--- src/rtl/spin_pkg.sv ---
// Shared constants and helpers for the spin-display timing blocks.
package spin_pkg;

  localparam int LINES_DEF   = 512;
  localparam int LINES_W_DEF = $clog2(LINES_DEF);
  localparam int CNT_W_DEF   = 24;

  // Line index seen by LED arm 'arm' when arm 0 is on line 'idx'.
  // Arms are evenly spread around the revolution; lines is a power of two.
  function automatic int unsigned arm_index(input int unsigned idx,
                                            input int unsigned arm,
                                            input int unsigned lines,
                                            input int unsigned arms);
    return (idx + arm * (lines / arms)) & (lines - 1);
  endfunction

endpackage

--- src/rtl/sync_edge_det.sv ---
// Synchroniser plus rising-edge detector for an asynchronous strobe.
// The rise pulse is registered, so an input high sampled at cycle 0 gives
// rise high at cycle SYNC_STAGES.
module sync_edge_det #(
  parameter int SYNC_STAGES = 2
) (
  input  logic clk,
  input  logic rst,
  input  logic async_in,
  output logic rise
);

  logic [SYNC_STAGES-1:0] sync_chain;
  logic                   sync_prev;

  // Metastability chain, previous synchronised sample and registered edge pulse
  always_ff @(posedge clk) begin
    if (rst) begin
      sync_chain <= '0;
      sync_prev  <= 1'b0;
      rise       <= 1'b0;
    end else begin
      sync_chain <= {sync_chain[SYNC_STAGES-2:0], async_in};
      sync_prev  <= sync_chain[SYNC_STAGES-1];
      rise       <= sync_chain[SYNC_STAGES-1] & ~sync_prev;
    end
  end

endmodule

--- src/rtl/line_sync_gen.sv ---
// Frame-to-line timing generator: measures the revolution period from
// frame_sync_in and spreads LINES evenly spaced line strobes over each frame.
module line_sync_gen
  import spin_pkg::*;
#(
  parameter int              LINES       = LINES_DEF,
  parameter int              CNT_W       = CNT_W_DEF,
  parameter int              SYNC_STAGES = 2,
  parameter int              MIN_PERIOD  = 4096,
  parameter longint unsigned TIMEOUT     = (64'd1 << CNT_W) - 64'd1,
  parameter int              LOCK_FRAMES = 2,
  parameter int              PULSE_W     = 4,
  parameter int              ARMS        = 1
) (
  input  logic                             sys_clk,
  input  logic                             global_rst,
  input  logic                             frame_sync_in,
  output logic                             line_sync,
  output logic [ARMS*$clog2(LINES)-1:0]    line_idx,
  output logic                             frame_start,
  output logic [CNT_W-1:0]                 frame_period,
  output logic                             locked
);

  localparam int LINES_W  = $clog2(LINES);
  localparam int LOCK_W   = $clog2(LOCK_FRAMES + 1);
  localparam int PULSE_CW = $clog2(PULSE_W + 1);

  localparam logic [CNT_W-1:0]    CNT_MAX   = '1;
  localparam logic [CNT_W-1:0]    MIN_V     = CNT_W'(MIN_PERIOD);
  localparam logic [CNT_W-1:0]    TIMEOUT_V = CNT_W'(TIMEOUT);
  localparam logic [LOCK_W-1:0]   LOCK_V    = LOCK_W'(LOCK_FRAMES);
  localparam logic [LINES_W-1:0]  IDX_MAX   = '1;
  localparam logic [CNT_W:0]      STEP      = (CNT_W+1)'(LINES);
  localparam logic [PULSE_CW-1:0] PULSE_V   = PULSE_CW'(PULSE_W);

  function automatic logic [CNT_W-1:0] sat_inc_cnt(input logic [CNT_W-1:0] v);
    return (v == CNT_MAX) ? v : v + CNT_W'(1);
  endfunction

  function automatic logic [LOCK_W-1:0] sat_inc_lock(input logic [LOCK_W-1:0] v);
    return (v >= LOCK_V) ? v : v + LOCK_W'(1);
  endfunction

  function automatic logic [PULSE_CW-1:0] dec_floor(input logic [PULSE_CW-1:0] v);
    return (v == '0) ? v : v - PULSE_CW'(1);
  endfunction

  logic                        rise;
  logic [CNT_W-1:0]            pcnt;
  logic [CNT_W-1:0]            pcnt_inc;
  logic [LOCK_W-1:0]           lock_cnt;
  logic [LOCK_W-1:0]           lock_inc;
  logic                        accept;
  logic                        timeout;
  logic                        lock_ok;
  logic [CNT_W:0]              acc;
  logic [CNT_W:0]              acc_sum;
  logic [CNT_W:0]              acc_nxt;
  logic signed [CNT_W+1:0]     acc_diff;
  logic                        step_hit;
  logic [LINES_W-1:0]          idx;
  logic [LINES_W-1:0]          idx_nxt;
  logic                        strobe;
  logic [PULSE_CW-1:0]         pulse_cnt;
  logic [PULSE_CW-1:0]         pulse_nxt;
  logic [ARMS*LINES_W-1:0]     idx_arms;

  sync_edge_det #(
    .SYNC_STAGES (SYNC_STAGES)
  ) u_frame_edge (
    .clk      (sys_clk),
    .rst      (global_rst),
    .async_in (frame_sync_in),
    .rise     (rise)
  );

  // pcnt counts cycles already elapsed in the frame, so pcnt+1 is the
  // period in cycles measured on the cycle the edge arrives.
  assign pcnt_inc = sat_inc_cnt(pcnt);
  assign lock_inc = sat_inc_lock(lock_cnt);
  assign accept   = rise && (pcnt_inc >= MIN_V);
  assign timeout  = !accept && (pcnt_inc >= TIMEOUT_V);
  assign lock_ok  = locked || (lock_inc >= LOCK_V);

  // Period measurement, glitch rejection, lock qualification and timeout
  always_ff @(posedge sys_clk) begin
    if (global_rst) begin
      pcnt         <= '0;
      frame_period <= '0;
      lock_cnt     <= '0;
      locked       <= 1'b0;
      frame_start  <= 1'b0;
    end else begin
      frame_start <= accept;
      if (accept) begin
        pcnt         <= '0;
        frame_period <= pcnt_inc;
        lock_cnt     <= lock_inc;
        if (lock_ok) locked <= 1'b1;
      end else begin
        pcnt <= pcnt_inc;
        if (timeout) begin
          locked   <= 1'b0;
          lock_cnt <= '0;
        end
      end
    end
  end

  // The accumulator gains LINES per cycle and sheds one frame_period per
  // line, so strobes land within one cycle of ideal and error never builds.
  assign acc_sum  = acc + STEP;
  assign acc_diff = signed'({1'b0, acc_sum}) - signed'({2'b00, frame_period});
  assign step_hit = (acc_diff >= 0);

  // Next accumulator/index and strobe decision; an accepted edge outranks overflow
  always_comb begin
    acc_nxt = acc;
    idx_nxt = idx;
    strobe  = 1'b0;
    if (timeout) begin
      acc_nxt = '0;
      idx_nxt = '0;
    end else if (accept && lock_ok) begin
      acc_nxt = '0;
      idx_nxt = '0;
      strobe  = 1'b1;
    end else if (locked && (idx != IDX_MAX)) begin
      if (step_hit) begin
        acc_nxt = acc_diff[CNT_W:0];
        idx_nxt = idx + LINES_W'(1);
        strobe  = 1'b1;
      end else begin
        acc_nxt = acc_sum;
      end
    end
  end

  // Accumulator and line index state
  always_ff @(posedge sys_clk) begin
    if (global_rst) begin
      acc <= '0;
      idx <= '0;
    end else begin
      acc <= acc_nxt;
      idx <= idx_nxt;
    end
  end

  // Per-arm line indices, arm 0 in the least significant field
  always_comb begin
    idx_arms = '0;
    for (int a = 0; a < ARMS; a++) begin
      idx_arms[a*LINES_W +: LINES_W] =
        LINES_W'(arm_index(32'(idx_nxt), a, LINES, ARMS));
    end
  end

  assign pulse_nxt = strobe ? PULSE_V : dec_floor(pulse_cnt);

  // Pulse stretcher; line_idx is loaded on the same edge that starts the pulse
  always_ff @(posedge sys_clk) begin
    if (global_rst || timeout) begin
      pulse_cnt <= '0;
      line_sync <= 1'b0;
      line_idx  <= '0;
    end else begin
      pulse_cnt <= pulse_nxt;
      line_sync <= (pulse_nxt != '0);
      if (strobe) line_idx <= idx_arms;
    end
  end

endmodule
--- config.mk ---
export PLATFORM = asap7
export DESIGN_NAME = line_sync_gen
export DESIGN_NICKNAME = d
export VERILOG_FILES = /design/src/rtl/spin_pkg.sv /design/src/rtl/sync_edge_det.sv /design/src/rtl/line_sync_gen.sv
export SDC_FILE = /design/constraint.sdc
export NUM_CORES = 1
export LEC_CHECK = 0
export ABC_CLOCK_PERIOD_IN_PS = 620
export BUFFER_PORTS_ARGS = -buffer_cell BUFx2_ASAP7_75t_R
export CORE_MARGIN = 1
export CORE_UTILIZATION = 32
export CORNER = BC
export CTS_CLUSTER_SIZE = 28
export DETAILED_ROUTE_END_ITERATION = 10
export PLACE_DENSITY = 0.52
export SYNTH_ARGS = -nofsm -noshare
export SYNTH_HDL_FRONTEND = slang
export SYNTH_SLANG_ARGS = --single-unit
--- constraint.sdc ---
# times in ps, capacitances in fF
create_clock -name sys_clk -period 620 [get_ports sys_clk]
set_input_delay 93 -clock sys_clk [delete_from_list [all_inputs] [get_ports sys_clk]]
set_output_delay 93 -clock sys_clk [all_outputs]
set_load 10 [all_outputs]
### After elaboration in Yosys (flattened, before gate mapping)

Index checks and enable logic that the tools add are counted.

* flip-flop bits (word level): 103
* latch bits: 0
* memory bits (writable): 0
* ROM bits: 0
* input bits: 3
* output and inout port bits: 36
* word-level logic and storage cells: 60
* memories kept: 0

* $add $sub $neg: 6
* $mul: 0
* div/mod/pow operators: 0
* order comparisons: 5
* equal/unequal tests: 3
* shift-type cells: 0
* muxes and demuxes: 18
* bitwise logic cells: 2
* reductions and logical operators: 13

Operators by type and width (count)
* two-way mux 9 bit: 4
* greater-or-equal comparator 26 x 1 -> 1 bit, second input constant: 1
* subtractor 25 x 24 -> 26 bit: 1
* adder 25 x 10 -> 25 bit, second input constant: 1
* two-way mux 25 bit: 1
* adder 24 x 1 -> 24 bit, second input constant: 1
* == test 24 bit, second input constant: 1
* greater-or-equal comparator 24 x 13 -> 1 bit, second input constant: 1
* greater-or-equal comparator 24 bit, second input constant: 1
* two-way mux 24 bit: 1
* adder 9 x 1 -> 9 bit, second input constant: 1
* inequality test 9 bit, second input constant: 1
* two-way mux 1 bit: 7
* two-way mux 2 bit: 3
* two-way mux 3 bit: 2
* greater-or-equal comparator 2 bit, second input constant: 2
* logical AND 1 bit: 4
* logical NOT 3 bit: 1
* nonzero test 3 bit: 1
* OR reduction 3 bit: 1
* subtractor 3 x 1 -> 3 bit, second input constant: 1
* adder 2 x 1 -> 2 bit, second input constant: 1
* logical OR 1 bit: 2
* inequality test 2 x 1 -> 1 bit, second input constant: 1
* 6 further kinds: 6

### Longest topological paths before layout

* depth in word-level cells: 9
* gate-level depth with buffers: 15
* gate-level depth less buffers: 14

### By module

Synthesis repeated with hierarchy kept, for this count alone.

* cells, all modules: 808
* area total of the unflattened synthesis: 102.614 sq um

Modules (own cells, without submodules)
* line_sync_gen: instances 1, cells an instance 798, area an instance 100.894 sq um, seq. area each 28.868 sq um
* sync_edge_det: instances 1, cells an instance 10, area an instance 1.720 sq um, seq. area each 1.166 sq um

### Least setup slack after synthesis

OpenSTA, ideal clock, no wires.

* path kind: reg-to-reg
* from: register pcnt[1]
* to: register acc[5]
* library setup time: 6.4 ps
* arrival time: 376.1 ps
* data required time: 613.6 ps
* path slack: 237.5 ps
* stages on the path, launching flop included: 15
* path buffers: 4
* clock period less this slack: 382.5 ps
* cells stage by stage: DFFHQNx1 -> OR4x1 -> BUFx2 -> OR3x1 -> BUFx2 -> OR4x1 -> XOR2x2 -> NOR2x1 -> OR5x1 -> OR4x1 -> OA21x2 -> AND2x2 -> BUFx2 -> BUFx2 -> AND2x2

* word-level cells in the longest chain between the ends: 7
* elaborated cells on any way between the ends: 10
* those cells by class: add/sub: 1; order compare: 2; eq/ne: 1; mux: 1; reduce/logical: 5

Ends and longest elaborated chain
* start, declared: RTL line line_sync_gen.sv:50 `logic [CNT_W-1:0] pcnt;`
* start signal, assigned: RTL line line_sync_gen.sv:102 `pcnt <= pcnt_inc;`
* adder 24 x 1 -> 24 bit or == test 24 bit (tied branches): RTL line line_sync_gen.sv:38 `return (v == CNT_MAX) ? v : v + CNT_W'(1);`
* two-way mux 24 bit (*): RTL line line_sync_gen.sv:38
* greater-or-equal comparator 24 x 13 -> 1 bit: RTL line line_sync_gen.sv:82 `assign accept = rise && (pcnt_inc >= MIN_V);`
* logical AND 1 bit: RTL line line_sync_gen.sv:82
* logical NOT 1 bit: RTL line line_sync_gen.sv:83 `assign timeout = !accept && (pcnt_inc >= TIMEOUT_V);`
* logical AND 1 bit: RTL line line_sync_gen.sv:83
* OR reduction 3 bit (no line) (*)
* end signal, assigned: RTL line line_sync_gen.sv:146 `acc <= acc_nxt;`
* end, declared: RTL line line_sync_gen.sv:57 `logic [CNT_W:0] acc;`

Mark *: on every way between the ends. The rest lies on a longest branch, timed or not.
A chain may end at the register's enable or synchronous reset.

### Worst setup path in the final report

* from: register pcnt[1]
* to: register frame_period[9]

* word-level cells in the longest chain between the ends: 4
* elaborated cells on any way between the ends: 5
* those cells by class: add/sub: 1; order compare: 1; eq/ne: 1; mux: 1; reduce/logical: 1

Ends and longest elaborated chain
* adder 24 x 1 -> 24 bit or == test 24 bit (tied branches): RTL line line_sync_gen.sv:38
* two-way mux 24 bit (*): RTL line line_sync_gen.sv:38
* greater-or-equal comparator 24 x 13 -> 1 bit: RTL line line_sync_gen.sv:82
* logical AND 1 bit: RTL line line_sync_gen.sv:82
* end signal, assigned: RTL line line_sync_gen.sv:98 `frame_period <= pcnt_inc;`
* end, declared: RTL line line_sync_gen.sv:21 `output logic [CNT_W-1:0] frame_period,`

Marks and branches as above.

==> flow_metrics.env <==
export IMPL_clock_root_buffer="BUFx4_ASAP7_75t_R"
export IMPL_cp_startpoint="pcnt[1]$_SDFF_PP0_"
export IMPL_cp_required_ps=663
export IMPL_worst_r2r_setup_slack_ps=140
export IMPL_fill_cells=1457
export IMPL_core_rowCount=65
export IMPL_power_ir_vdd_worst_mv=0.987
export IMPL_syn_avg_cell_area_um2=0.125
export IMPL_drt_pre_antenna_iters=4
export IMPL_final_core_util_pct=34.5
export IMPL_drt_m2_wl_um=931
export IMPL_pin_count=39
export IMPL_netlist_area_leader_share_pct=29.7
export IMPL_min_period_over_period_pct=77.5
export IMPL_postSynthNetCount=814
export IMPL_cts_buffer_depth=2
export IMPL_clock_sinks=103
export IMPL_max_freq_mhz=2080
export IMPL_syn_area_um2=101
export IMPL_holdPathEnd="u_frame_edge.sync_chain[1]$_SDFF_PP0_"
export IMPL_detailroute_wirelength_m3_um=965
export IMPL_routabilityCongestion=0.538
export IMPL_min_delay_path_class="reg2reg"
export IMPL_post_cts_setup_buffer_count=0
export IMPL_power_leakage_nw=76.3
export IMPL_average_detailed_routed_wire_length_per_instance_um=2.13
export IMPL_drive_gt1_share_pct=36.2
export IMPL_netlist_top_cell_by_area="DFFHQNx1_ASAP7_75t_R"
export IMPL_first_iter_violations=162
export IMPL_fin_setup_tns_ps=0
export IMPL_run_status="completed"
export IMPL_worst_setup_path_end_kind="flip-flop"
export IMPL_tritoncts_num_buffers=9
export IMPL_actual_slew_at_the_worst_max_slew_pin_ps=234
export IMPL_hold_buffers=0
export IMPL_synth_top_area_cells="DFFHQNx1_ASAP7_75t_R, XNOR2x2_ASAP7_75t_R, OA211x2_ASAP7_75t_R"
export IMPL_insertion_delay_ps=53
export IMPL_area_delta_synth_final_pct=6.14
export IMPL_hold_start="u_frame_edge.sync_chain[0]$_SDFF_PP0_"
export IMPL_synth_warnings=1
export IMPL_number_of_antenna_repair_diodes=0
export IMPL_gr_usage_all_layers_pct=6.33
export IMPL_max_slew_violation_count=0
export IMPL_routed_wl_m4_um=94
export IMPL_timing_max_slew_rel_slack_pct=26.8
export IMPL_clkTransAtPathRegs_ps=24
export IMPL_die_height_um=19.8
export IMPL_fin_nets=823
export IMPL_worst_setup_path_type="reg2reg"
export IMPL_yosysUniqueCellTypes=43
export IMPL_path_max_fanout=37
export IMPL_detailroute_via_count=7032
export IMPL_numPortBuffers=38
export IMPL_final_hold_violation_count=0
export IMPL_synth_yosys_seq_area_share_pct=29.7
export IMPL_number_of_global_route_vias_before_repair=6170
export IMPL_initial_core_utilization_pct=32.5
export IMPL_grt_first_pass_wirelength_um=3180
export IMPL_r2r_path_end="frame_period[9]$_SDFFE_PP0P_"
export IMPL_number_of_cells_upsized_or_downsized_after_cts=0
export IMPL_maxCapViolCount=0
export IMPL_coreArea_um2=311
export IMPL_drcViolationCount=0
export IMPL_largest_net_degree_at_the_start_of_global_routing=49
export IMPL_synthFlopType="DFFHQNx1_ASAP7_75t_R"
export IMPL_power_density_mw_per_mm2=4050
export IMPL_launching_point_of_the_worst_reg2reg_path="pcnt[1]$_SDFF_PP0_"
export IMPL_syn_inst=810
export IMPL_worst_r2r_cell_count=11
export IMPL_clock_skew_ps=4.79
export IMPL_post_place_setup_slack_ps=141
export IMPL_ant_nets=0
export IMPL_global_route_overflow_total=0
export IMPL_grt_setup_unrepaired="false"
export IMPL_via_per_inst=7.37
export IMPL_time_the_worst_path_needs_with_i_o_delays_and_setup_ps=480
export IMPL_number_of_h_tree_levels=3
export IMPL_horiz_die_dim_um=19.8
export IMPL_synth_async_sr_flop_share_pct=0
export IMPL_timing_hold_worst_path_depth=1
export IMPL_timing_critical_path_arrival_ps=523
export IMPL_ys_seq_elements=103
export IMPL_top_layer_used="M5"
export IMPL_hpwlAfterDp_um=1480
export IMPL_final_critical_path_setup_slack_ps=140
export IMPL_design_die_area_um2=391
export IMPL_worst_setup_path_start_kind="flip-flop"
export IMPL_cts_tree="done"
export IMPL_setup_violations=0
export IMPL_finalWirelength_um=2030
==> cells in the final DEF, fill, tap and decap left out, types with 2 or more instances in the layout <==
| cell type | Yosys | routed |
|---|---|---|
| OR5x1_ASAP7_75t_R | 6 | 6 |
| XNOR2x2_ASAP7_75t_R | 60 | 60 |
| AO21x1_ASAP7_75t_R | 39 | 39 |
| BUFx3_ASAP7_75t_R | 3 | 2 |
| AO221x1_ASAP7_75t_R | 7 | 7 |
| AND2x2_ASAP7_75t_R | 41 | 41 |
| AND4x1_ASAP7_75t_R | 9 | 9 |
| OAI22x1_ASAP7_75t_R | 2 | 2 |
| DFFHQNx1_ASAP7_75t_R | 103 | 103 |
| INVx1_ASAP7_75t_R | 85 | 85 |
| OA21x2_ASAP7_75t_R | 35 | 35 |
| OR3x1_ASAP7_75t_R | 44 | 44 |
| OR4x1_ASAP7_75t_R | 24 | 24 |
| XOR2x2_ASAP7_75t_R | 13 | 13 |
| AOI22x1_ASAP7_75t_R | 3 | 3 |
| AOI221x1_ASAP7_75t_R | 3 | 3 |
| AND3x1_ASAP7_75t_R | 50 | 50 |
| NAND2x1_ASAP7_75t_R | 62 | 62 |
| AO22x1_ASAP7_75t_R | 6 | 6 |
| NOR2x1_ASAP7_75t_R | 28 | 28 |
| OA211x2_ASAP7_75t_R | 48 | 48 |
| AOI21x1_ASAP7_75t_R | 8 | 8 |
| OAI21x1_ASAP7_75t_R | 19 | 19 |
| OR2x2_ASAP7_75t_R | 24 | 24 |
| NOR3x1_ASAP7_75t_R | 8 | 8 |
| MAJx2_ASAP7_75t_R | 9 | 9 |
| BUFx2_ASAP7_75t_R | 36 | 39 |
| AOI211x1_ASAP7_75t_R | 4 | 4 |
| AND5x1_ASAP7_75t_R | 2 | 2 |
| AO211x2_ASAP7_75t_R | 3 | 3 |
| AO32x1_ASAP7_75t_R | 11 | 11 |
| AO31x2_ASAP7_75t_R | 3 | 3 |
| BUFx4_ASAP7_75t_R | 0 | 9 |
| CKINVDCx5p33_ASAP7_75t_R | 0 | 2 |
==> logic make-up after synthesis <==
logic type                 after synthesis  share of synthesized area, %
buffers and inverters                  127                          6.93
and+or+nand+nor                        300                          27.4
xor gates and xnor gates                74                          11.8
adders and majority gates               10                          1.37
AOI/OAI and AO/OA                      196                          22.9
DFF                                    103                          29.7
==> Yosys cell counts (all sizes together), types with 7 or more instances <==
cell type and number:
AND2 41, INV 85, AND4 9, OR3 44, OA21 35, MAJ 9, DFFHQN 103, AO221 7
NOR2 28, OAI21 19, AOI21 8, NAND2 63, AO32 11, AO21 40, OA211 48, OR4 24
AND3 50, BUF 42, OR2 24, XNOR2 61, NOR3 8, XOR2 13
==> power by group <==
group | switching, mW | internal, mW
registers | 0.00116 | 0.250
logic | 0.00544 | 0.00258
clock network | 0.0999 | 0.0762
==> worst max-delay path by stage <==
| stage | end | slack (ps) | cells after the start |
|---|---|---|---|
| after floorplan | acc[5]$_SDFFE_PP0P_ | 238 | 14 |
| after global placement | line_idx[3]$_SDFFE_PP0P_ | 145 | 11 |
| after detailed placement | line_idx[2]$_SDFFE_PP0P_ | 141 | 12 |
| after CTS | frame_period[9]$_SDFFE_PP0P_ | 142 | 11 |
| after global routing | frame_period[9]$_SDFFE_PP0P_ | 120 | 11 |
| final | frame_period[9]$_SDFFE_PP0P_ | 140 | 11 |
==> critical path, cell delays in order (launching register included) <==
cell                  delay, ps
DFFHQNx1_ASAP7_75t_R         52
OR4x1_ASAP7_75t_R            48
OR3x1_ASAP7_75t_R            54
OR4x1_ASAP7_75t_R            64
NAND2x1_ASAP7_75t_R          28
XNOR2x2_ASAP7_75t_R          25
AND4x1_ASAP7_75t_R           21
AO21x1_ASAP7_75t_R           16
BUFx3_ASAP7_75t_R            36
INVx1_ASAP7_75t_R            60
NAND2x1_ASAP7_75t_R          27
OA211x2_ASAP7_75t_R          23
==> area by class of cell <==
cell class                      instances  area [um2]  share of cell area, %
Tap cell                              130        3.79                   3.53
Clock buffer                           12        1.66                   1.55
Sequential cell                       103        30.0                   28.0
Timing Repair Buffer                   40        2.95                   2.74
Clock inverter                          4        1.11                   1.03
Inverter                               85        3.72                   3.46
Multi-Input combinational cell        580        64.1                   59.7
==> state kept, by name, summed over array words and instances, names as in the netlist <==
signal,cells
line_sync,1
locked,1
pcnt,24
frame_period,24
u_frame_edge.sync_chain,2
lock_cnt,2
idx,9
line_idx,9
frame_start,1
pulse_cnt,3
u_frame_edge.rise,1
u_frame_edge.sync_prev,1
acc,25
==> layer usage <==
metal / vias up / global-route usage, %
M6: 0 / 0
M4: 39 / 1.33
M1: 2836 / -
M7: - / 0
M3: 215 / 12.2
M5: 0 / 1.47
M2: 3942 / 15.7
==> stage by stage <==
step	cells	hold slack, ps	instance area, um2	total power [mW]
after floorplan	810	32.7	101	0.269
after global placement	938	32.9	105	0.269
after detailed placement	938	32.9	105	0.269
after CTS	954	33.7	107	0.438
after global routing	954	34.6	107	0.446
final	954	33.5	107	0.435
(Power assumes the default switching activity.)
